[config.mk]
export PLATFORM = ihp-sg13g2
export DESIGN_NAME = l2_port_arbiter
export DESIGN_NICKNAME = d
export VERILOG_FILES = /design/src/rtl/l2_port_arbiter.sv
export SDC_FILE = /design/constraint.sdc
export NUM_CORES = 1
export LEC_CHECK = 0
export ABC_AREA = 1
export BUFFER_PORTS_ARGS = -buffer_cell sg13g2_buf_2
export CORE_AREA = 35 35 333 336
export CTS_CLUSTER_DIAMETER = 40
export DETAILED_ROUTE_END_ITERATION = 6
export DIE_AREA = 0 0 368 371
export HOLD_SLACK_MARGIN = 0.06
export PLACE_DENSITY = 0.72
export SLEW_MARGIN = 15
export SYNTH_ARGS = -nofsm -noshare
export SYNTH_HDL_FRONTEND = slang
export SYNTH_SLANG_ARGS = --single-unit
export TNS_END_PERCENT = 10
[constraint.sdc]
create_clock -name clk -period 1.7 [get_ports clk]
set_input_delay 0.34 -clock clk [delete_from_list [all_inputs] [get_ports clk]]
set_output_delay 0.34 -clock clk [all_outputs]
set_load 0.05 [all_outputs]
[src/rtl/l2_port_arbiter.sv]
// l2_port_arbiter
//
// Round-robin arbiter and sequencer sharing one L2 request port among four
// L1 cache controllers. The winner's request is registered, its processor ID
// is stamped into address bits [31:30], and the L2 handshake is driven until
// l2_ready arrives or the timeout expires. A one-cycle completion pulse, with
// the fill line or a timeout error, is then returned to the winner.
//
// Ports:
//   clk, reset_n            clock, asynchronous active-low reset
//   req_valid/req_write     per-requester request and write-back flag
//   req_addr/req_wdata      packed per-requester address and write-back line
//   grant                   one-hot owner, high while the transaction is active
//   resp_valid/resp_err     completion pulse to the owner, error = timeout
//   resp_rdata              fill line returned with resp_valid
//   l2_req/l2_write         L2 request and write-back flag
//   l2_addr/l2_wdata        L2 address (owner ID in top two bits) and line
//   l2_ready/l2_rdata       L2 completion strobe and fill data

module l2_port_arbiter #(
  parameter int NUM_REQ       = 4,
  parameter int ADDRESS_WIDTH = 32,
  parameter int LINE_WIDTH    = 128,
  parameter int TIMEOUT       = 64
) (
  input  logic                               clk,
  input  logic                               reset_n,
  input  logic [NUM_REQ-1:0]                 req_valid,
  input  logic [NUM_REQ-1:0]                 req_write,
  input  logic [NUM_REQ*ADDRESS_WIDTH-1:0]   req_addr,
  input  logic [NUM_REQ*LINE_WIDTH-1:0]      req_wdata,
  output logic [NUM_REQ-1:0]                 grant,
  output logic [NUM_REQ-1:0]                 resp_valid,
  output logic                               resp_err,
  output logic [LINE_WIDTH-1:0]              resp_rdata,
  output logic                               l2_req,
  output logic                               l2_write,
  output logic [ADDRESS_WIDTH-1:0]           l2_addr,
  output logic [LINE_WIDTH-1:0]              l2_wdata,
  input  logic                               l2_ready,
  input  logic [LINE_WIDTH-1:0]              l2_rdata
);

  localparam int IDX_W = 2;
  localparam int TMO_W = $clog2(TIMEOUT);
  localparam logic [TMO_W-1:0] TMO_LAST = TMO_W'(TIMEOUT - 1);

  typedef enum logic [1:0] {
    IDLE = 2'd0,
    BUSY = 2'd1,
    RESP = 2'd2
  } state_e;

  state_e                     state_q, state_d;
  logic [IDX_W-1:0]           rr_ptr_q, rr_ptr_d;
  logic [IDX_W-1:0]           owner_q, owner_d;
  logic [TMO_W-1:0]           tmo_q, tmo_d;
  logic [NUM_REQ-1:0]         grant_q, grant_d;
  logic [NUM_REQ-1:0]         resp_valid_q, resp_valid_d;
  logic                       resp_err_q, resp_err_d;
  logic [LINE_WIDTH-1:0]      resp_rdata_q, resp_rdata_d;
  logic                       l2_req_q, l2_req_d;
  logic                       l2_write_q, l2_write_d;
  logic [ADDRESS_WIDTH-1:0]   l2_addr_q, l2_addr_d;
  logic [LINE_WIDTH-1:0]      l2_wdata_q, l2_wdata_d;

  logic                       win_found;
  logic [IDX_W-1:0]           win_idx;
  logic [IDX_W-1:0]           cand;
  logic [ADDRESS_WIDTH-1:0]   win_addr;

  // Round-robin search: first requester at or above rr_ptr, wrapping. The
  // 2-bit candidate index wraps naturally.
  always_comb begin
    win_found = 1'b0;
    win_idx   = rr_ptr_q;
    cand      = rr_ptr_q;
    for (int k = 0; k < NUM_REQ; k++) begin
      cand = rr_ptr_q + 2'(k);
      if (!win_found && req_valid[cand]) begin
        win_found = 1'b1;
        win_idx   = cand;
      end
    end
  end

  // Winner's address with its processor ID overwriting the top two bits.
  always_comb begin
    win_addr = req_addr[int'(win_idx)*ADDRESS_WIDTH +: ADDRESS_WIDTH];
    win_addr[ADDRESS_WIDTH-1 -: IDX_W] = win_idx;
  end

  always_comb begin
    state_d      = state_q;
    rr_ptr_d     = rr_ptr_q;
    owner_d      = owner_q;
    tmo_d        = tmo_q;
    grant_d      = grant_q;
    resp_valid_d = resp_valid_q;
    resp_err_d   = resp_err_q;
    resp_rdata_d = resp_rdata_q;
    l2_req_d     = l2_req_q;
    l2_write_d   = l2_write_q;
    l2_addr_d    = l2_addr_q;
    l2_wdata_d   = l2_wdata_q;

    case (state_q)
      IDLE: begin
        if (win_found) begin
          state_d    = BUSY;
          owner_d    = win_idx;
          tmo_d      = '0;
          grant_d    = NUM_REQ'(1) << win_idx;
          l2_req_d   = 1'b1;
          l2_write_d = req_write[win_idx];
          l2_addr_d  = win_addr;
          l2_wdata_d = req_wdata[int'(win_idx)*LINE_WIDTH +: LINE_WIDTH];
        end
      end

      BUSY: begin
        // l2_ready is tested first so a reply on the last allowed cycle
        // still completes without an error.
        if (l2_ready) begin
          state_d      = RESP;
          l2_req_d     = 1'b0;
          resp_valid_d = grant_q;
          resp_err_d   = 1'b0;
          resp_rdata_d = l2_rdata;
          tmo_d        = '0;
        end else if (tmo_q == TMO_LAST) begin
          state_d      = RESP;
          l2_req_d     = 1'b0;
          resp_valid_d = grant_q;
          resp_err_d   = 1'b1;
          resp_rdata_d = '0;
          tmo_d        = '0;
        end else begin
          tmo_d = tmo_q + 1'b1;
        end
      end

      RESP: begin
        state_d      = IDLE;
        resp_valid_d = '0;
        resp_err_d   = 1'b0;
        grant_d      = '0;
        rr_ptr_d     = owner_q + 1'b1;
      end

      default: begin
        state_d = IDLE;
      end
    endcase
  end

  always_ff @(posedge clk or negedge reset_n) begin
    if (!reset_n) begin
      state_q      <= IDLE;
      rr_ptr_q     <= '0;
      owner_q      <= '0;
      tmo_q        <= '0;
      grant_q      <= '0;
      resp_valid_q <= '0;
      resp_err_q   <= 1'b0;
      resp_rdata_q <= '0;
      l2_req_q     <= 1'b0;
      l2_write_q   <= 1'b0;
      l2_addr_q    <= '0;
      l2_wdata_q   <= '0;
    end else begin
      state_q      <= state_d;
      rr_ptr_q     <= rr_ptr_d;
      owner_q      <= owner_d;
      tmo_q        <= tmo_d;
      grant_q      <= grant_d;
      resp_valid_q <= resp_valid_d;
      resp_err_q   <= resp_err_d;
      resp_rdata_q <= resp_rdata_d;
      l2_req_q     <= l2_req_d;
      l2_write_q   <= l2_write_d;
      l2_addr_q    <= l2_addr_d;
      l2_wdata_q   <= l2_wdata_d;
    end
  end

  assign grant      = grant_q;
  assign resp_valid = resp_valid_q;
  assign resp_err   = resp_err_q;
  assign resp_rdata = resp_rdata_q;
  assign l2_req     = l2_req_q;
  assign l2_write   = l2_write_q;
  assign l2_addr    = l2_addr_q;
  assign l2_wdata   = l2_wdata_q;

endmodule

==> impl_metrics.ini, run 1 <==
[sta]
finClkSkew_ps = 8.48
fmax_ghz = 0.527
slew_viol_final = 0
drv_fanout = 1
setup_tns_ps = -21140
hold_violations = 0
tightestPinTransition_ps = 255
layout_setup_ws_ps = -199
finalCritPeriodShare = 1.12
setup_viol = 161
slew_headroom = 0.898
period_needed_ps = 1900
hold_ws_ps = 190
rsz0062_at_grt = true

[critical_path]
crit_path_end_kind = flop
crit_arrival_ps = 2100
worstPathMaxFanout = 6
worstRegToRegCells = 15
worstSetupPathType = flop to flop
required_ps = 1900
start_kind = flop

[route]
drtIter0Drc = 1508
vias = 22600
drc_errors = 0
final_antenna_net_count = 0
post_drt_wl_per_cell_um = 41.8
routed_wl_um = 160000
drt-pass1-iter-count = 5
vias_per_cell = 5.91

[flow_run]
drv_cap = 0

[synthesis]
yosys.area.top_type = dfrbpq_1
synth_nets = 3103
synth.area.top_cells = dfrbpq_1, nand3_1, nor2_1
syn_area_sq_um = 33600
yosysTopAreaCellShare = 0.450
syn_avg_cell_area_sq_um = 14.5
synth_cells = 2324
yosys.cell_types.count = 27
ys_seq_area_frac = 0.450
ys_warn_count = 1
synth-seq-cells = 309

[global_routing]
grt_max_degree = 17
overflow = 0
grt.total_usage = 0.145
antenna_found_initial = 0
grt_pass1_wl_um = 209000
first_global_vias = 22200

[floorplanning]
pin_count = 1078
die_h_um = 371
die_w_um = 368
rows = 78
start_util = 0.383
tap_cells = 0
die-area_sq_um = 137000
coreArea_sq_um = 87700

[status]
status = finished with violations
violations = fanout limit, setup timing

[clock_tree]
cts_tree = built
clockBufferDepth = 3
numCtsBuffers = 81
cts_root_buffer = buf_16
worstSkewPairLatency_ps = 320
path_clk_slew_ps = 20
numClockSinks = 309
hold_buffers = 0
h-tree-depth = 4

[place]
dp_hpwl_um = 138000
gp_congestion = 0.714
port_buffers = 1069
dp.cells = 3671

[finish]
diodes = 0
drive_above_1_share = 0.454
fillCellCount = 4566
multiInputGateArea_sq_um = 15400
area_delta_synth_final_pct = 57.4
stdcell_count = 3819
fin_nets = 4557
seq_area_sq_um = 15100

[worst_hold_path]
hold_path_class = input port to flop
hold_depth = 3
[layout make-up]
type	instances	share of cell area
clock buffers	101	0.0824
clock inverters	23	0.00312
inverters	154	0.0162
multi-input cells	1669	0.291
flip-flops and latches	309	0.286
repair buffers	1563	0.322
[Yosys cell counts]
cell        n
inv_1     151
o21ai_1   141
nor3_1      3
nor2b_2    58
buf_2      63
nand3b_1    1
buf_1      59
buf_4      35
xor2_1      1
nand2_2     9
inv_4       1
nand2b_1   29
nor2_1    242
a21oi_2    69
a22oi_1     2
buf_8      25
buf_16     10
nor2b_1   159
nand3_1   615
nor2_2     64
xnor2_1     4
a21oi_1    70
inv_2       2
nand2_1   200
dfrbpq_1  309
a21o_1      1
and3_2      1
[kinds of logic after synthesis]
family / share of synthesized area
XOR/XNOR: 0.00216
flip-flops: 0.450
AND/OR/NAND/NOR: 0.359
buffers and inverters: 0.101
AO/OA/AOI/OAI: 0.0877
[layout by cell type (no fill, tap or decap)]
master / n
buf_2: 1155
nand3_1: 615
dfrbpq_1: 307
nor2_1: 234
buf_1: 225
nand2_1: 172
inv_1: 159
o21ai_1: 141
buf_16: 136
nor2b_1: 133
buf_8: 106
nor2b_2: 84
a21oi_2: 79
nor2_2: 72
a21oi_1: 60
buf_4: 42
nand2_2: 37
nand2b_1: 29
inv_2: 12
inv_4: 5
xnor2_1: 4
nor3_2: 2
a22oi_1: 2
dfrbpq_2: 2
xor2_1: 1
and3_2: 1
nand3b_1: 1
inv_8: 1
nor3_1: 1
a21o_1: 1
[path summary, 6_finish.rpt]
check                                   start              end  slack [ps]
worst max-delay path              rr_ptr_q[0]     l2_wdata[11]        -200
worst min-delay path            l2_rdata[121]  resp_rdata[121]         190
worst max register to register    rr_ptr_q[0]     l2_wdata[11]        -200
worst min register to register       resp_err         resp_err         290
max in group asynchronous             reset_n     l2_wdata[88]         500
min in group asynchronous             reset_n         tmo_q[5]         410
[state kept, by name, indices dropped and copies added, names as in the netlist]
| register | count |
|---|---|
| l2_req | 1 |
| l2_addr | 30 |
| grant | 4 |
| tmo_q | 6 |
| l2_wdata | 128 |
| resp_rdata | 128 |
| owner_q | 2 |
| state_q | 2 |
| resp_err | 1 |
| resp_valid | 4 |
| rr_ptr_q | 2 |
| l2_write | 1 |
[critical path, cell delays in order (launching register included)]
cell      delay, ps
dfrbpq_2        240
xor2_1          230
buf_1           130
a21oi_2          60
nand3b_1        140
nand2_2          70
xnor2_1         140
buf_2           150
buf_8           100
nand2_2          90
buf_8           110
buf_1            70
nor2b_1          60
nor2_1           40
nor2b_1          80
nor2b_1          70
[layer usage]
metal / routed length, um / GRT usage
Metal5: 953 / 0.000838
Metal2: 73900 / 0.321
Metal4: 7530 / 0.00589
Metal3: 77300 / 0.257
[through the flow]
stage | util | setup slack (ps) | area [sq um]
global route | 0.603 | -294 | 52900
global placement | 0.526 | -432 | 46100
finish | 0.603 | -199 | 52900
CTS | 0.590 | -174 | 51800
detailed placement | 0.526 | -560 | 46200
floorplan | - | 29.8 | 33600
[timing repair]
| item | in CTS | in global routing |
|---|---|---|
| setup buffers | 15 | 11 |
| setup endpoints to repair | 168 | 190 |
| gates resized for setup | 129 | 148 |
| pin swaps | 107 | 71 |
Power of run 1 is left out: the tool's default activity adds up to more than one toggle a clock period on the data nets, which glitch-free logic cannot reach.
==> inputs of run 2 (changes only) <==
RECOVER_POWER = 25   (was unset)
==> run 2 against run 1 <==
  * The run still ends with fanout limit, setup timing unresolved
  * Final area down 0.14%
  * Worst hold slack better by 0.51 ps
  * Sequential share of layout area about the same
  * Die area unchanged
  * First-iteration DRC count down 2.6%
  * Maximum frequency down 0.29%
  * Count of clock-buffer cells in the layout unchanged
==> impl_metrics.ini, run 2 (same netlist as run 1, synthesis figures left out) <==
[critical_path]
required_ps = 1900
crit_arrival_ps = 2100
worstPathMaxFanout = 6
cp_common_cell = nor2b_1
cpPeakStageDelay_ps = 240
worstSetupPathType = flop to flop
crit_path_end_kind = flop
cp_cell_sequence = xor2_1 -> buf_1 -> a21oi_2 -> nand3b_1 -> nand2_2 -> xnor2_1 -> buf_2 -> buf_8 -> nand2_2 -> buf_8 -> buf_1 -> nor2b_1 -> nor2_1 -> nor2b_1 -> nor2b_1
crit_slowest_cell = dfrbpq_2
start_kind = flop

[finish]
fin_nets = 4557
post-route-util = 0.603
stdcell_count = 3819
drive_above_1_share = 0.451
diodes = 0
area_delta_synth_final_pct = 57.2
mostFrequentLayoutCell = buf_2
fillCellCount = 4574
final_cell_mix = buf_2, nand3_1, dfrbpq_1, buf_1, nor2_1

[route]
vias = 22500
final_antenna_net_count = 0
wl_metal3_um = 77600
post_drt_wl_per_cell_um = 41.8
routed_wl_um = 160000
wl_metal4_um = 7430
vias_per_cell = 5.90
drt-pass1-iter-count = 4
drc_errors = 0
wl_metal2_um = 74000
drtIter0Drc = 1469

[status]
status = finished with violations
violations = fanout limit, setup timing

[sta]
hold_violations = 0
finalCritPeriodShare = 1.12
finClkSkew_ps = 7.78
tightestPinTransition_ps = 260
rsz0062_at_grt = true
drv_fanout = 1
slew_headroom = 0.896
hold_ws_ps = 190
fmax_ghz = 0.525
setup_viol = 161
setup_tns_ps = -21630
slew_viol_final = 0
layout_setup_ws_ps = -205
period_needed_ps = 1900

[global_routing]
antenna_found_initial = 0
grt_pass1_wl_um = 209000
top_usage_layer = Metal2
grtUsagemetal4 = 0.00589
overflow = 0
use_metal3 = 0.257
first_global_vias = 22200
grt.total_usage = 0.145
grt_max_degree = 17
metal2_usage = 0.321

[place]
port_buffers = 1069
gp_congestion = 0.714
dp_hpwl_um = 138000
dp.cells = 3671

[floorplanning]
die_w_um = 368
coreArea_sq_um = 87700
start_util = 0.383
die_h_um = 371
die-area_sq_um = 137000
rows = 78
pin_count = 1078
tap_cells = 0

[worst_hold_path]
hold_path_class = input port to flop

[flow_run]
drv_cap = 0

[clock_tree]
worstSkewPairLatency_ps = 320
clockBufferDepth = 3
h-tree-depth = 4
cts_tree = built
path_clk_slew_ps = 20
cts_root_buffer = buf_16
numClockSinks = 309
numCtsBuffers = 81
-- run 2: cell count changes in the layout (fill, tap and decap cells not counted) --
cell / change
buf_4: -2
buf_2: -7
buf_8: -3
buf_1: +12
-- run 2: repair_timing --
action                                  4_1_cts  5_1_grt
hold buffers                                  0        0
endpoints found under the setup margin      168      190
resized for setup                           129      148
pin swaps                                   107       71
setup buffers                                15       11
-- run 2: critical path: cells and delay by family, from the launching register on --
family                 cells  cell delay [ps]
flip-flops                 1              240
XOR/XNOR                   2              370
AND/OR/NAND/NOR            7              550
buffers and inverters      5              570
AO/OA/AOI/OAI              1               60
-- run 2: layout make-up --
type	instances	area, sq um	share of cell area
clock buffers	101	4360	0.0825
clock inverters	23	165	0.00312
inverters	154	860	0.0163
multi-input cells	1669	15400	0.291
flip-flops and latches	309	15100	0.286
repair buffers	1563	17000	0.321
-- run 2: routing by layer --
layer / up-vias / part of all wire
Metal1: 10900 / -
Metal2: 10500 / 0.46
Metal3: 1039 / 0.49
Metal4: 47 / 0.047
Metal5: - / 0.0041
-- run 2: final timing paths --
kind / slack (ps) / end / from / depth (start not counted)
worst max-delay path: -200 / l2_wdata[11] / rr_ptr_q[0] / 15
min in group asynchronous: 560 / l2_wdata[45] / reset_n / 2
worst max register to register: -200 / l2_wdata[11] / rr_ptr_q[0] / 15
worst min register to register: 290 / resp_err / resp_err / 2
worst min-delay path: 190 / resp_rdata[121] / l2_rdata[121] / 3
max in group asynchronous: 240 / l2_wdata[88] / reset_n / 6
-- run 2: metrics by stage --
stage	area (sq um)	setup WS, ps
after floorplan	33600	29.8
after global placement	46100	-432
after detailed placement	46200	-560
after CTS	51800	-174
after global routing	52900	-294
final	52900	-205
Power of run 2 is left out for the same reason.
==> inputs of run 3 (changes only) <==
--- a/config.mk
+++ b/config.mk
@@ -6,12 +6,12 @@
 export NUM_CORES = 1
 export LEC_CHECK = 0
-export ABC_AREA = 1
 export BUFFER_PORTS_ARGS = -buffer_cell sg13g2_buf_2
-export CORE_AREA = 35 35 333 336
+export CORE_AREA = 35 35 334 337
 export CTS_CLUSTER_DIAMETER = 40
+export CTS_CLUSTER_SIZE = 6
 export DETAILED_ROUTE_END_ITERATION = 6
-export DIE_AREA = 0 0 368 371
+export DIE_AREA = 0 0 369 372
 export HOLD_SLACK_MARGIN = 0.06
-export PLACE_DENSITY = 0.72
+export PLACE_DENSITY = 0.7
 export RECOVER_POWER = 25
 export SLEW_MARGIN = 15
==> constraint.sdc (replaced) <==
create_clock -name clk -period 1.7 [get_ports clk]
set_input_delay 0.34 -clock clk [delete_from_list [all_inputs] [get_ports clk]]
set_output_delay 0.34 -clock clk [all_outputs]
set_load 0.005 [all_outputs]
==> run 3 against run 2 <==
  * The flow finishes with violations (fanout limit)
  * Clock skew increased by 4.3 ps
  * Sequential cell count unchanged
  * Count of clock-buffer cells in the layout increased by 2
  * Maximum frequency increased by 18%
  * Highest routed layer unchanged
==> impl_metrics.ini, run 3 <==
[status]
status = finished with violations
violations = fanout limit

[global_routing]
first_global_vias = 21400
grt.total_usage = 0.144
overflow = 0
grt_max_degree = 17
grt_pass1_wl_um = 208000
antenna_found_initial = 2

[finish]
fillCellCount = 4884
area_delta_synth_final_pct = 50.7
drive_above_1_share = 0.395
mostFrequentLayoutCell = buf_2
final_cell_mix = buf_2, inv_1, dfrbpq_1, a22oi_1, buf_1
post-route-util = 0.537
design_area_sq_um = 47900
fin_nets = 4178
seq_area_sq_um = 15100
multiInputGateArea_sq_um = 11300
diodes = 0

[critical_path]
required_ps = 1890
worstPathMaxFanout = 8
crit_slowest_cell = a221oi_1
critPathTopFamily = buffers and inverters
crit_path_end_kind = flop
crit_arrival_ps = 1810
start_kind = flop
worstSetupPathType = flop to flop
critPathBufInv = 4
cp_cell_sequence = buf_1 -> nor2b_2 -> a22oi_1 -> nand3_1 -> buf_4 -> buf_4 -> a221oi_1 -> buf_2 -> a22oi_1
cpPeakStageDelay_ps = 280

[pwr]
power.share.switching = 0.304
powerDensity_nw_per_um2 = 887
power_switching_uw = 12900
max-vdd-ir-drop_v = 0.0166
seqPwrFrac = 0.376
p_clk_frac = 0.277
intPower_uw = 29600
p_comb_frac = 0.347
total_leakage_power_uw = 3.00

[clock_tree]
numClockSinks = 309
path_clk_slew_ps = 20
clockBufferDepth = 3
cts_tree = built
hold_buffers = 0
h-tree-depth = 4
cts_root_buffer = buf_16
worstSkewPairLatency_ps = 330
numCtsBuffers = 85

[floorplanning]
start_util = 0.357
rows = 79
pin_count = 1078
die_h_um = 372
die_w_um = 369
die-area_sq_um = 137000
tap_cells = 0
coreArea_sq_um = 89200

[synthesis]
ys.flop_type = dfrbpq_1
yosysTopAreaCellShare = 0.476
yosys.area.top_type = dfrbpq_1
synth-compound-area-share = 0.275
yosysMostFrequentCell = inv_1
synth.area.top_cells = dfrbpq_1, a22oi_1, inv_1
syn_area_sq_um = 31800
synthTopCellsByCount = inv_1, dfrbpq_1, a22oi_1
ys_warn_count = 1
synth_nets = 2787
ys_seq_area_frac = 0.476
synth_mux_area_frac = 0.000571
yosys.cell_types.count = 30
synth-seq-cells = 309
synth-simple-area-share = 0.0806
synth_cells = 2008
synth_xor_area_frac = 0.000457
synth_comb_area_leader = compound AO/OA/AOI/OAI gates
syn_avg_cell_area_sq_um = 15.8

[sta]
hold_ws_ps = 184
finClkSkew_ps = 12.1
drv_fanout = 1
period_needed_ps = 1620
tightestPinTransition_ps = 332
slew_headroom = 0.867
setup_viol = 0
slew_viol_final = 0
rsz0062_at_grt = true
fmax_ghz = 0.618
hold_violations = 0
finalCritPeriodShare = 0.952

[route]
vias_per_cell = 6.34
final_antenna_net_count = 0
drt-pass1-iter-count = 5
drtIter0Drc = 2093
routed_wl_um = 159000
drc_errors = 0
post_drt_wl_per_cell_um = 46.3
vias = 21900

[place]
gp_congestion = 0.710
place_area_sq_um = 43200
port_buffers = 1069
dp_hpwl_um = 138000

[flow_run]
drv_cap = 0

[worst_hold_path]
hold_path_class = input port to flop
run 3: logic make-up after synthesis:
logic type	after synthesis
compound gates	806
xor+xnor	1
buf+inv	674
flops	309
mux	1
simple gates	217
run 3: layer usage:
| layer | global-route usage | share of wire | wire [um] | up-vias |
|---|---|---|---|---|
| Metal3 | 0.244 | 0.47 | 74400 | 1125 |
| Metal1 | - | - | - | 10200 |
| Metal5 | 0.00217 | 0.0051 | 816 | - |
| Metal2 | 0.332 | 0.47 | 74400 | 10500 |
| Metal4 | 0.00750 | 0.061 | 9740 | 36 |
run 3: repair_timing:
| action | in CTS | in global routing |
|---|---|---|
| endpoints found under the hold margin | 0 | 0 |
| setup buffers | 0 | 1 |
| resized for setup | 0 | 4 |
| setup endpoints to repair | 0 | 31 |
run 3: worst register-to-register path: cells and delay by family, from the launching register on:
| family | cells | stage delay, ps |
|---|---|---|
| flops | 1 | 230 |
| compound gates | 3 | 420 |
| simple gates | 2 | 250 |
| buf+inv | 4 | 580 |
run 3: worst paths after layout:
| kind | cells past startpoint | to | start | slack, ps |
|---|---|---|---|---|
| max | 9 | l2_wdata[52] | rr_ptr_q[0] | 80 |
| min in group asynchronous | 1 | resp_rdata[96] | reset_n | 290 |
| min reg2reg | 2 | l2_wdata[27] | l2_wdata[27] | 290 |
| min | 3 | resp_rdata[86] | l2_rdata[86] | 180 |
| max in group asynchronous | 4 | l2_wdata[49] | reset_n | 480 |
| max reg2reg | 9 | l2_wdata[52] | rr_ptr_q[0] | 80 |
run 3: layout make-up:
| cell class | count | area share |
|---|---|---|
| inverter | 458 | 0.0520 |
| multi-input combinational | 1025 | 0.237 |
| clock buffer | 103 | 0.0948 |
| clock inverter | 31 | 0.00432 |
| sequential | 309 | 0.316 |
| timing repair buffer | 1520 | 0.296 |
run 3: stage by stage:
step	cells	total power, uW	TNS, ps	setup WS (ps)
after detailed placement	3311	30400	-4110	-159
after CTS	3445	42300	0	15.9
after floorplan	2008	22500	0	299
final	3446	42500	0	81.6
after global routing	3446	44200	-128	-72.6
after global placement	3307	30100	-2000	-93.1
run 3: power groups by stage:
stage | Combinational, uW | Sequential [uW] | Clock [uW]
after floorplan | 6840 | 15700 | 0
after global placement | 14200 | 15900 | 0
after detailed placement | 14500 | 15900 | 0
after CTS | 14600 | 15900 | 11800
after global routing | 15900 | 16200 | 12100
final | 14700 | 16000 | 11800
(Power assumes the default switching activity.)
